<file path="config.mk">
export PLATFORM = ihp-sg13g2
export DESIGN_NAME = adat_frame_bridge
export DESIGN_NICKNAME = d
export VERILOG_FILES = /design/src/rtl/adat_pkg.sv /design/src/rtl/adat_frame_bridge_pulse_sync.sv /design/src/rtl/adat_frame_bridge.sv
export SDC_FILE = /design/constraint.sdc
export NUM_CORES = 1
export LEC_CHECK = 0
export BUFFER_PORTS_ARGS = -buffer_cell sg13g2_buf_2
export CAP_MARGIN = 20
export CORE_MARGIN = 25
export CORE_UTILIZATION = 35
export CTS_CLUSTER_DIAMETER = 120
export DETAILED_ROUTE_END_ITERATION = 6
export HOLD_SLACK_MARGIN = 0.08
export PLACE_DENSITY_LB_ADDON = 0.2
export SLEW_MARGIN = 20
export SYNTH_ARGS = -nofsm -noshare
export SYNTH_HDL_FRONTEND = slang
export SYNTH_SLANG_ARGS = --single-unit
</file>
<file path="constraint.sdc">
create_clock -name clk -period 1.2 [get_ports clk]
set_input_delay 0 -clock clk [delete_from_list [all_inputs] [get_ports clk]]
set_output_delay 0 -clock clk [all_outputs]
set_load 0.05 [all_outputs]
</file>
<file path="src/rtl/adat_pkg.sv">
// Shared types for the ADAT frame path: sample/frame layouts and the playback state.
package adat_pkg;

    localparam int CHANNELS     = 8;
    localparam int SAMPLE_WIDTH = 24;

    typedef logic signed [SAMPLE_WIDTH-1:0] sample_t;
    typedef sample_t [0:CHANNELS-1]         frame_t;

    typedef enum logic {
        PRIME = 1'b0,
        RUN   = 1'b1
    } state_t;

endpackage

</file>
<file path="src/rtl/adat_frame_bridge_pulse_sync.sv">
// Multi-flop synchroniser followed by a rising-edge detector; emits a one-cycle pulse.
module pulse_sync #(
    parameter int STAGES = 2
) (
    input  logic clk,
    input  logic rst,
    input  logic async_i,
    output logic pulse_o
);

    logic [STAGES-1:0] sync_q;
    logic              last_q;

    always_ff @(posedge clk) begin
        if (rst) begin
            sync_q <= '0;
            last_q <= 1'b0;
        end else begin
            sync_q <= {sync_q[STAGES-2:0], async_i};
            last_q <= sync_q[STAGES-1];
        end
    end

    assign pulse_o = sync_q[STAGES-1] & ~last_q;

endmodule

</file>
<file path="src/rtl/adat_frame_bridge.sv">
// Frame FIFO between ADAT receiver and transmitter: pushes on data_valid rising edges,
// pops the oldest frame onto audio_out on each synchronised data_request rising edge.
module adat_frame_bridge #(
    parameter int CHANNELS     = adat_pkg::CHANNELS,
    parameter int SAMPLE_WIDTH = adat_pkg::SAMPLE_WIDTH,
    parameter int DEPTH        = 4,
    parameter int PRIME_LEVEL  = 2,
    parameter int SYNC_STAGES  = 2,
    parameter int CNT_WIDTH    = 16
) (
    input  logic                           clk,
    input  logic                           rst,
    input  logic signed [SAMPLE_WIDTH-1:0] audio_in [0:CHANNELS-1],
    input  logic                           data_valid,
    input  logic                           data_request,
    output logic signed [SAMPLE_WIDTH-1:0] audio_out [0:CHANNELS-1],
    output logic [$clog2(DEPTH+1)-1:0]     fill,
    output logic                           running,
    output logic [CNT_WIDTH-1:0]           underrun_count,
    output logic [CNT_WIDTH-1:0]           overflow_count
);

    import adat_pkg::state_t;
    import adat_pkg::PRIME;
    import adat_pkg::RUN;

    localparam int FRAME_W = CHANNELS * SAMPLE_WIDTH;
    localparam int FILL_W  = $clog2(DEPTH + 1);
    localparam int PTR_W   = $clog2(DEPTH);
    localparam logic [FILL_W-1:0] FULL_LVL  = FILL_W'(DEPTH);
    localparam logic [FILL_W-1:0] PRIME_LVL = FILL_W'(PRIME_LEVEL);

    logic [FRAME_W-1:0] wr_frame;
    logic [FRAME_W-1:0] mem_q [DEPTH];
    logic [FRAME_W-1:0] out_q;

    logic [PTR_W-1:0]     wr_ptr_q, rd_ptr_q;
    logic [FILL_W-1:0]    fill_q, fill_d;
    state_t               state_q, state_d;
    logic [CNT_WIDTH-1:0] underrun_q, overflow_q;
    logic                 dv_q;

    logic we, re, pop, push, underrun, overflow;

    genvar gi;
    generate
        for (gi = 0; gi < CHANNELS; gi++) begin : g_chan
            assign wr_frame[gi*SAMPLE_WIDTH +: SAMPLE_WIDTH] = audio_in[gi];
            assign audio_out[gi] = out_q[gi*SAMPLE_WIDTH +: SAMPLE_WIDTH];
        end
    endgenerate

    assign we = data_valid & ~dv_q;

    pulse_sync #(
        .STAGES (SYNC_STAGES)
    ) u_req_sync (
        .clk     (clk),
        .rst     (rst),
        .async_i (data_request),
        .pulse_o (re)
    );

    // Pop is resolved before push, so a full FIFO can accept a write in the pop cycle.
    always_comb begin
        pop      = re && (state_q == RUN) && (fill_q != '0);
        underrun = re && (state_q == RUN) && (fill_q == '0);
        push     = we && ((fill_q != FULL_LVL) || pop);
        overflow = we && (fill_q == FULL_LVL) && !pop;

        fill_d = fill_q;
        if (push && !pop) begin
            fill_d = fill_q + 1'b1;
        end else if (pop && !push) begin
            fill_d = fill_q - 1'b1;
        end

        state_d = state_q;
        if (state_q == PRIME) begin
            if (fill_q >= PRIME_LVL) begin
                state_d = RUN;
            end
        end else if (underrun) begin
            state_d = PRIME;
        end
    end

    always_ff @(posedge clk) begin
        if (push) begin
            mem_q[wr_ptr_q] <= wr_frame;
        end
    end

    always_ff @(posedge clk) begin
        if (rst) begin
            dv_q       <= data_valid;
            wr_ptr_q   <= '0;
            rd_ptr_q   <= '0;
            fill_q     <= '0;
            state_q    <= PRIME;
            out_q      <= '0;
            underrun_q <= '0;
            overflow_q <= '0;
        end else begin
            dv_q    <= data_valid;
            fill_q  <= fill_d;
            state_q <= state_d;
            if (push) begin
                wr_ptr_q <= wr_ptr_q + 1'b1;
            end
            if (pop) begin
                rd_ptr_q <= rd_ptr_q + 1'b1;
            end
            if (re) begin
                out_q <= pop ? mem_q[rd_ptr_q] : '0;
            end
            if (underrun && (underrun_q != '1)) begin
                underrun_q <= underrun_q + 1'b1;
            end
            if (overflow && (overflow_q != '1)) begin
                overflow_q <= overflow_q + 1'b1;
            end
        end
    end

    assign fill           = fill_q;
    assign running        = (state_q == RUN);
    assign underrun_count = underrun_q;
    assign overflow_count = overflow_q;

endmodule
</file>
==> results of run 1 <==
-- kinds of logic after synthesis --
logic type | Yosys count | share of synthesized area [%]
AND/OR/NAND/NOR | 315 | 3.30
AO/OA/AOI/OAI | 229 | 3.08
multiplexers | 964 | 27.0
other | 1 | 0.00918
XOR/XNOR | 15 | 0.275
buffers and inverters | 240 | 4.00
flip-flops | 1006 | 62.4
-- sequential cells by signal, summed over array words and instances, names as in the netlist, named ones only --
signal	flops
mem_q	768
out_q	192
overflow_count	16
underrun_count	16
fill	3
rd_ptr_q	2
u_req_sync.sync_q	2
wr_ptr_q	2
dv_q	1
running	1
u_req_sync.last_q	1
-- cell type report --
| cell class | count | share of cell area, % |
|---|---|---|
| multi-input combinational | 1523 | 23.7 |
| inverter | 10 | 0.0485 |
| clock inverter | 1 | 0.00971 |
| clock buffer | 178 | 7.20 |
| tie | 1006 | 6.51 |
| timing repair buffer | 1336 | 18.5 |
| sequential | 1006 | 44.0 |
-- where the power goes --
group	internal (mW)	switching [mW]
registers	52.2	1.68
clock network	21.6	10.6
logic	4.81	2.35
-- repair_timing --
| action | in CTS | in global routing |
|---|---|---|
| pin swaps | 123 | 6 |
| setup buffers | 38 | 56 |
| hold endpoints to repair | 866 | 319 |
| resized for setup | 146 | 97 |
| endpoints found under the setup margin | 994 | 1081 |
| hold buffers | 293 | 89 |
-- metal layers --
| metal | global-route usage [%] | up-vias |
|---|---|---|
| Metal4 | 0 | 2 |
| Metal2 | 16.4 | 12300 |
| Metal1 | - | 14900 |
| Metal3 | 13.6 | 99 |
| Metal5 | 0 | - |
-- cells in the mapped netlist --
master / instances / area (um2)
nor2_2: 2 / 21.8
nor4_2: 3 / 65.3
a22oi_1: 193 / 2090
buf_1: 87 / 631
mux2_1: 772 / 14000
and4_1: 4 / 58.1
or2_1: 3 / 27.2
buf_2: 46 / 417
nand4_1: 11 / 120
and2_1: 8 / 72.6
nand3_1: 11 / 99.8
or3_1: 10 / 127
o21ai_1: 15 / 136
xor2_1: 10 / 145
nand2b_1: 2 / 18.1
nor2b_1: 9 / 81.6
a21oi_1: 18 / 163
buf_4: 25 / 363
inv_1: 10 / 54.4
nand3b_1: 2 / 25.4
buf_8: 72 / 1700
nor3_1: 10 / 90.7
nor2_1: 219 / 1590
mux4_1: 192 / 7320
a21oi_2: 1 / 14.5
tiehi: 1 / 7.26
dfrbpq_1: 1006 / 49300
nor3_2: 3 / 49.0
xnor2_1: 5 / 72.6
nand2_1: 12 / 87.1
and3_1: 6 / 76.2
a21o_1: 2 / 25.4
-- worst paths after layout --
kind	start	end	cells after the start
max	u_req_sync.last_q	mem_q[1][10]	11
min	audio_in[42]	mem_q[2][162]	3
max reg2reg	u_req_sync.last_q	mem_q[1][10]	11
min reg2reg	mem_q[1][154]	mem_q[1][154]	1
-- through the flow --
stage          power, mW  hold WS, ps  area, um2
2_1_floorplan       58.2         32.2      87300
4_1_cts             93.5         -325     109000
3_5_place_dp        60.3          113      93700
6_report            93.2          201     112000
3_3_place_gp        60.2          110      93700
5_1_grt             96.2         81.6     112000
-- worst max-delay path, stage by stage (launching register included) --
cell      delay (ps)
dfrbpq_1         170
nand3b_1         140
buf_1            100
a21oi_2          100
nand3b_1         130
buf_4            120
buf_1             90
buf_8            100
buf_1             80
buf_8             80
buf_1            100
mux2_1           150
==> qor.yml, run 1 <==
fmax_ghz: 0.666
timing.final.crit_share_pct: 125
multiInputGateArea_um2: 26600
grt_pass1_wl_um: 237000
required_ps: 1540
cts_buffers: 176
routed.top_layer: "Metal5"
start_util_pct: 35.2
instances_no_fill: 5060
p_leak_nw: 8070
netlist_instances: 2770
synth.distinct_cells: 32
antenna_cells: 0
grt_antenna_before_repair: 1
fanout_violations: 1
hold_viol: 0
wl_metal4_um: 554
violations: "fanout limit, setup timing"
drc: 0
yosys_warnings: 1
final_util_pct: 50.0
die_w_um: 525
outcome: "finished with violations"
grt_pass1_vias: 30600
vias_per_cell: 5.39
irDropWorstVdd_uv: 21200
cts_max_level: 5
nNetsFinal: 5255
wl_metal2_um: 82300
layout_commonest_cell: "tiehi"
portBuffers: 423
syn-mean-instance-area_um2: 28.5
num_io_pins: 424
dp_slack_ps: -466
dp_cells: 4408
cts_buffer_depth: 4
final_cell_mix: "tiehi, dfrbpq_1, mux2_1"
n_tap_cell: 0
setup_violations: 919
synth_seq_area_share_pct: 62.4
coreArea_um2: 224000
grt_overflow: 0
ant_nets: 0
min_path_type: "in2reg"
grt_max_degree: 17
clk_pin_slew_worst_paths_ps: 20
die-area_um2: 276000
synthesis.area_um2: 79000
cp_max_fo: 5
crit_type: "reg2reg"
num-fill-cells: 11700
drt-wirelength-per-cell_um: 32.1
seqCellArea_um2: 49300
worst_slack_ps: -301
clkLatencyLatePin_ps: 460
ys_seq_elements: 1006
die_h_um: 525
cts_root_buf: "buf_16"
drt_wl_total_um: 162000
fin_skew_ps: 69.7
rsz0062_at_grt: "yes"
startpoint_type: "flip-flop"
drive_above_1_share_pct: 19.2
fin_crit_ps: 1500
vias: 27300
cts.sinks: 1006
drv_cap: 0
synthToLayoutAreaGrowth_pct: 41.8
rrSetupSlack_ps: -300
worst_slew_pin_slew_ps: 264
slew_headroom_pct: 89.5
end_kind: "flip-flop"
first_pass_iters: 4
row_count: 125
dr_wl_metal3_um: 79300
gp_congestion: 0.515
drt_iter0_markers: 803
cts_tree: "done"
drv_slew: 0
power.density_nw_per_um2: 831
place_hpwl_um: 122000
grt_util_all_layers_pct: 7.46
setup-tns-final_ps: -108080
worstPathArrival_ps: 1840
(Power assumes the default switching activity.)
==> inputs of run 2 (changes only) <==
CORE_UTILIZATION = 45   (was 35)
==> qor.yml, run 2 (same netlist as run 1, synthesis figures left out) <==
outcome: "finished with violations"
violations: "hold timing, fanout limit, setup timing"
top_regs: "mem_q x768, out_q x192"
worst_slack_ps: -111  # +189 ps
drt-wirelength-per-cell_um: 31.7  # -0.98%
grt_max_degree: 17  # unchanged
layout_commonest_cell: "tiehi"
slew_headroom_pct: 91.1  # +1.6 points
instances_no_fill: 4903  # -3.1%
cts_root_buf: "buf_16"
coreArea_um2: 174000  # -22%
vias: 26800  # -1.9%
clk_pin_slew_worst_paths_ps: 30  # about the same
setup-tns-final_ps: -50100  # +57980 ps
setup_violations: 792  # -14%
worst_slew_pin_slew_ps: 223  # -40.8 ps
die_w_um: 469  # -11%
power.density_nw_per_um2: 830  # -0.13%
place_hpwl_um: 117000  # -4.6%
final_cell_mix: "tiehi, dfrbpq_1, mux2_1"
cts.sinks: 1006  # unchanged
p_leak_nw: 5000  # -38%
grt_pass1_vias: 29800  # -2.5%
grt_antenna_before_repair: 2  # +1
antenna_cells: 0  # unchanged
drt_iter0_markers: 941  # +17%
cts_buffers: 175  # -0.57%
portBuffers: 423  # unchanged
n_tap_cell: 0  # unchanged
cts_buffer_depth: 4  # unchanged
gp_congestion: 0.522  # +1.4%
end_kind: "flip-flop"
irDropWorstVdd_uv: 22100  # +4.6%
num-fill-cells: 7575  # -36%
synthToLayoutAreaGrowth_pct: 41.5
fanout_violations: 1  # unchanged
num_io_pins: 424  # unchanged
seq_power_share_pct: 58.1  # +0.3 points
largest_register_ff_count: 768  # unchanged
finalPower_mw: 92.8  # -0.40%
drv_cap: 0  # unchanged
startpoint_type: "flip-flop"
grt_pass1_wl_um: 230000  # -2.9%
regMostFlops: "mem_q"
worstPathArrival_ps: 1590  # -250 ps
power_switching_mw: 14.5  # -1.3%
whs_ps: -298  # -500 ps
clkLatencyLatePin_ps: 410  # -50 ps
die_h_um: 469  # -11%
row_count: 110  # -12%
vias_per_cell: 5.46  # +1.2%
switching_share_pct: 15.6  # -0.14 points
first_pass_iters: 4  # unchanged
dp_slack_ps: -178  # +288 ps
grt_overflow: 0  # unchanged
timing.final.crit_share_pct: 109  # -16 points
required_ps: 1480  # -60 ps
fin_skew_ps: 9.02  # -60.7 ps
cts_max_level: 5  # unchanged
fmax_ghz: 0.763  # +14%
combPwrFrac_pct: 7.6  # about the same
drt_wl_total_um: 156000  # -4.0%
drive_above_1_share_pct: 20.3  # +1.1 points
fin_crit_ps: 1310  # -189 ps
cp_max_fo: 8  # +3
p_clk_share_pct: 34.3  # -0.3 points
drc: 0  # unchanged
final_util_pct: 64.2  # +14 points
cts_tree: "done"
drv_slew: 0  # unchanged
nNetsFinal: 5098  # -3.0%
min_path_type: "in2reg"
crit_type: "reg2reg"
hold_viol: 2  # +2
ant_nets: 0  # unchanged
grt_util_all_layers_pct: 8.91  # +1.4 points
rsz0062_at_grt: "yes"
dp_cells: 4441  # +0.75%
start_util_pct: 45.4  # +10 points
die-area_um2: 220000  # -20%
p_int_mw: 78.4  # -0.24%
-- run 2: changes by cell type in the layout (fill, tap and decap cells not counted), sizes merged --
cell | before | now
dlygate4sd3 | 382 | 208
buf | 1132 | 1149
-- run 2: repair_timing --
action	CTS	global route
resized for setup	323	80
endpoints found under the setup margin	907	995
setup buffers	52	28
hold buffers	201	7
pin swaps	33	5
hold endpoints to repair	789	20
gates cloned	0	0
-- run 2: critical path: stages (launching register included) --
cell and delay, ps:
dfrbpq_1 170, nand3b_1 130, buf_2 110, a21oi_2 100, nand3b_1 130, buf_2 130
buf_16 90, buf_16 100, buf_16 90, mux2_1 130
-- run 2: area by class of cell --
| cell class | instances | area [um2] | share of cell area, % |
|---|---|---|---|
| Clock inverter | 1 | 7.26 | 0.00649 |
| Tie cell | 1006 | 7300 | 6.53 |
| Timing Repair Buffer | 1180 | 20500 | 18.3 |
| Clock buffer | 177 | 8030 | 7.18 |
| Multi-Input combinational cell | 1523 | 26600 | 23.8 |
| Inverter | 10 | 54.4 | 0.0487 |
| Sequential cell | 1006 | 49300 | 44.1 |
-- run 2: worst paths after layout --
path / startpoint / to / slack, ps / depth (start not counted)
max: u_req_sync.last_q / mem_q[1][58] / -110 / 9
min: data_valid / dv_q / -300 / 1
max reg2reg: u_req_sync.last_q / mem_q[1][58] / -110 / 9
min reg2reg: u_req_sync.sync_q[0] / u_req_sync.sync_q[1] / 260 / 1
-- run 2: metrics by stage --
stage               hold WS (ps)  cell area [um2]
floorplan                   32.2            87300
global placement             118            94000
detailed placement           120            94000
CTS                         -384           111000
global route                -393           112000
finish                      -298           112000
-- run 2: per-layer routing --
layer	up-vias	track usage [%]	wire length, um
Metal4	2	0.0262	984
Metal5	-	0	14
Metal2	12100	21.4	85300
Metal1	14600	-	-
Metal3	152	14.7	69400
-- run 2: power groups by stage --
stage | clock, mW | combinational (mW) | sequential (mW)
floorplan | 0 | 4.66 | 53.6
global placement | 0 | 5.97 | 54.2
detailed placement | 0 | 6.06 | 54.3
CTS | 32.2 | 6.96 | 53.9
global route | 33.5 | 7.70 | 54.3
finish | 31.8 | 7.10 | 53.9
==> inputs of run 3 (changes only) <==
PLACE_DENSITY_LB_ADDON = 0.08   (was 0.2)
==> qor.yml, run 3 (same netlist as run 1, synthesis figures left out) <==
multiInputGateArea_um2: 26600  # -0.11%
whs_ps: 180  # +478 ps
slowest_stage: "nand3b_1"
top_regs: "mem_q x768, out_q x192"
dp_cells: 4401  # -0.90%
layout_commonest_cell: "tiehi"
n_tap_cell: 0  # unchanged
reg2reg_from: "u_req_sync.last_q"
grt_pass1_vias: 29800  # -0.18%
cts_buffer_depth: 4  # unchanged
die_h_um: 469  # unchanged
grt_antenna_before_repair: 1  # -1
cts_root_buf: "buf_16"
slowest_delay_ps: 180  # about the same
vias_per_cell: 5.49  # +0.52%
startpoint_type: "flip-flop"
num-fill-cells: 8026  # +6.0%
cp_max_fo: 7  # -1
vias: 26600  # -0.59%
grt_overflow: 0  # unchanged
nNetsFinal: 5044  # -1.1%
coreArea_um2: 174000  # unchanged
end_kind: "flip-flop"
r2r-end: "mem_q[0][12]"
cts_buffers: 175  # unchanged
worst_slew_pin_slew_ps: 246  # +22.8 ps
die-area_um2: 220000  # unchanged
seqCellArea_um2: 49300  # about the same
num_io_pins: 424  # unchanged
instances_no_fill: 4849  # -1.1%
drc: 0  # unchanged
final_util_pct: 62.3  # -2.0 points
r2r_cells: 8  # -1
drive_above_1_share_pct: 19.2  # -1.1 points
cts_max_level: 5  # unchanged
regMostFlops: "mem_q"
hold_viol: 0  # -2
final_cell_mix: "tiehi, dfrbpq_1, mux2_1"
finalPower_mw: 92.5  # -0.39%
drt-wirelength-per-cell_um: 31.5  # -0.69%
fin_skew_ps: 7.89  # -1.14 ps
worst_slack_ps: -238  # -127 ps
hp-start: "audio_in[0]"
clk_pin_slew_worst_paths_ps: 20  # about the same
violations: "fanout limit, setup timing"
min_path_type: "in2reg"
start_util_pct: 45.4  # unchanged
row_count: 110  # unchanged
rrSetupSlack_ps: -240  # -130 ps
crit_path_frequent_cell: "buf_8"
path_cells: "nand3b_1 -> buf_1 -> a21o_1 -> nor3_2 -> buf_8 -> buf_8 -> buf_2 -> mux2_1"
clkLatencyLatePin_ps: 410  # about the same
antenna_cells: 0  # unchanged
ant_nets: 0  # unchanged
irDropWorstVdd_uv: 18700  # -16%
outcome: "finished with violations"
portBuffers: 423  # unchanged
drt_wl_total_um: 153000  # -1.8%
whs_endpoint: "mem_q[0][168]"
synthToLayoutAreaGrowth_pct: 37.1
largest_register_ff_count: 768  # unchanged
grt_util_all_layers_pct: 8.84  # -0.070 points
required_ps: 1490  # about the same
power.density_nw_per_um2: 853  # +2.8%
worstPathArrival_ps: 1730  # +140 ps
die_w_um: 469  # unchanged
fanout_violations: 1  # unchanged
drt_iter0_markers: 993  # +5.5%
crit_type: "reg2reg"
grt_max_degree: 17  # unchanged
fin_crit_ps: 1440  # +127 ps
placed_area_um2: 93800  # -0.29%
whs_path_depth: 3  # +2
slew_headroom_pct: 90.2  # -0.91 points
fmax_ghz: 0.695  # -8.8%
fin_area_um2: 108000  # -3.1%
timing.final.crit_share_pct: 120  # +11 points
drv_cap: 0  # unchanged
gp_congestion: 0.519  # -0.69%
setup_violations: 818  # +3.3%
place_hpwl_um: 117000  # +0.22%
cts_tree: "done"
cts.sinks: 1006  # unchanged
rsz0062_at_grt: "yes"
p_leak_nw: 5070  # +1.5%
first_pass_iters: 4  # unchanged
drv_slew: 0  # unchanged
grt_pass1_wl_um: 228000  # -0.84%
==> run 3: layout make-up <==
| class | count | share of cell area (%) |
|---|---|---|
| clock buffer | 177 | 7.41 |
| clock inverter | 1 | 0.00670 |
| inverter | 10 | 0.0502 |
| multi-input combinational | 1523 | 24.5 |
| sequential | 1006 | 45.5 |
| tie | 1006 | 6.74 |
| timing repair buffer | 1126 | 15.8 |
==> run 3: power breakdown <==
part           internal, mW  switching (mW)  total (mW)
sequential             52.2            1.68        53.9
combinational          4.54            2.27        6.82
clock                  21.5            10.3        31.8
==> run 3: how the worst max path moves through the flow <==
stage                              start            end
finish                 u_req_sync.last_q   mem_q[0][12]
CTS                    u_req_sync.last_q   mem_q[0][12]
detailed placement     u_req_sync.last_q      out_q[37]
floorplan                        fill[0]  mem_q[0][121]
global placement       u_req_sync.last_q  mem_q[2][136]
global route        u_req_sync.sync_q[1]  mem_q[0][122]
==> run 3: stage by stage <==
step           TNS [ps]  worst slack, ps
2_1_floorplan    -57490             -122
3_3_place_gp     -90710             -176
3_5_place_dp    -100760             -327
4_1_cts          -47600             -177
5_1_grt         -137650             -279
6_report         -80520             -238
==> run 3: what timing repair did <==
action / 4_1_cts / 5_1_grt
hold buffers: 208 / 3
endpoints found under the setup margin: 969 / 977
setup buffers: 34 / 43
hold endpoints to repair: 855 / 6
pin swaps: 11 / 7
resized for setup: 85 / 107
==> run 3: worst max-delay path: cells and delay by family, from the launching register on <==
kind            cells  cell delay (ps)
buf+inv             4              520
mux                 1              170
flops               1              170
simple gates        2              340
compound gates      1              130
==> run 3: layer usage <==
| metal | wire, um | up-vias | track usage [%] |
|---|---|---|---|
| Metal1 | - | 14500 | - |
| Metal2 | 82300 | 12000 | 21.0 |
| Metal3 | 69600 | 151 | 14.9 |
| Metal4 | 924 | 2 | 0 |
| Metal5 | 21 | - | 0 |
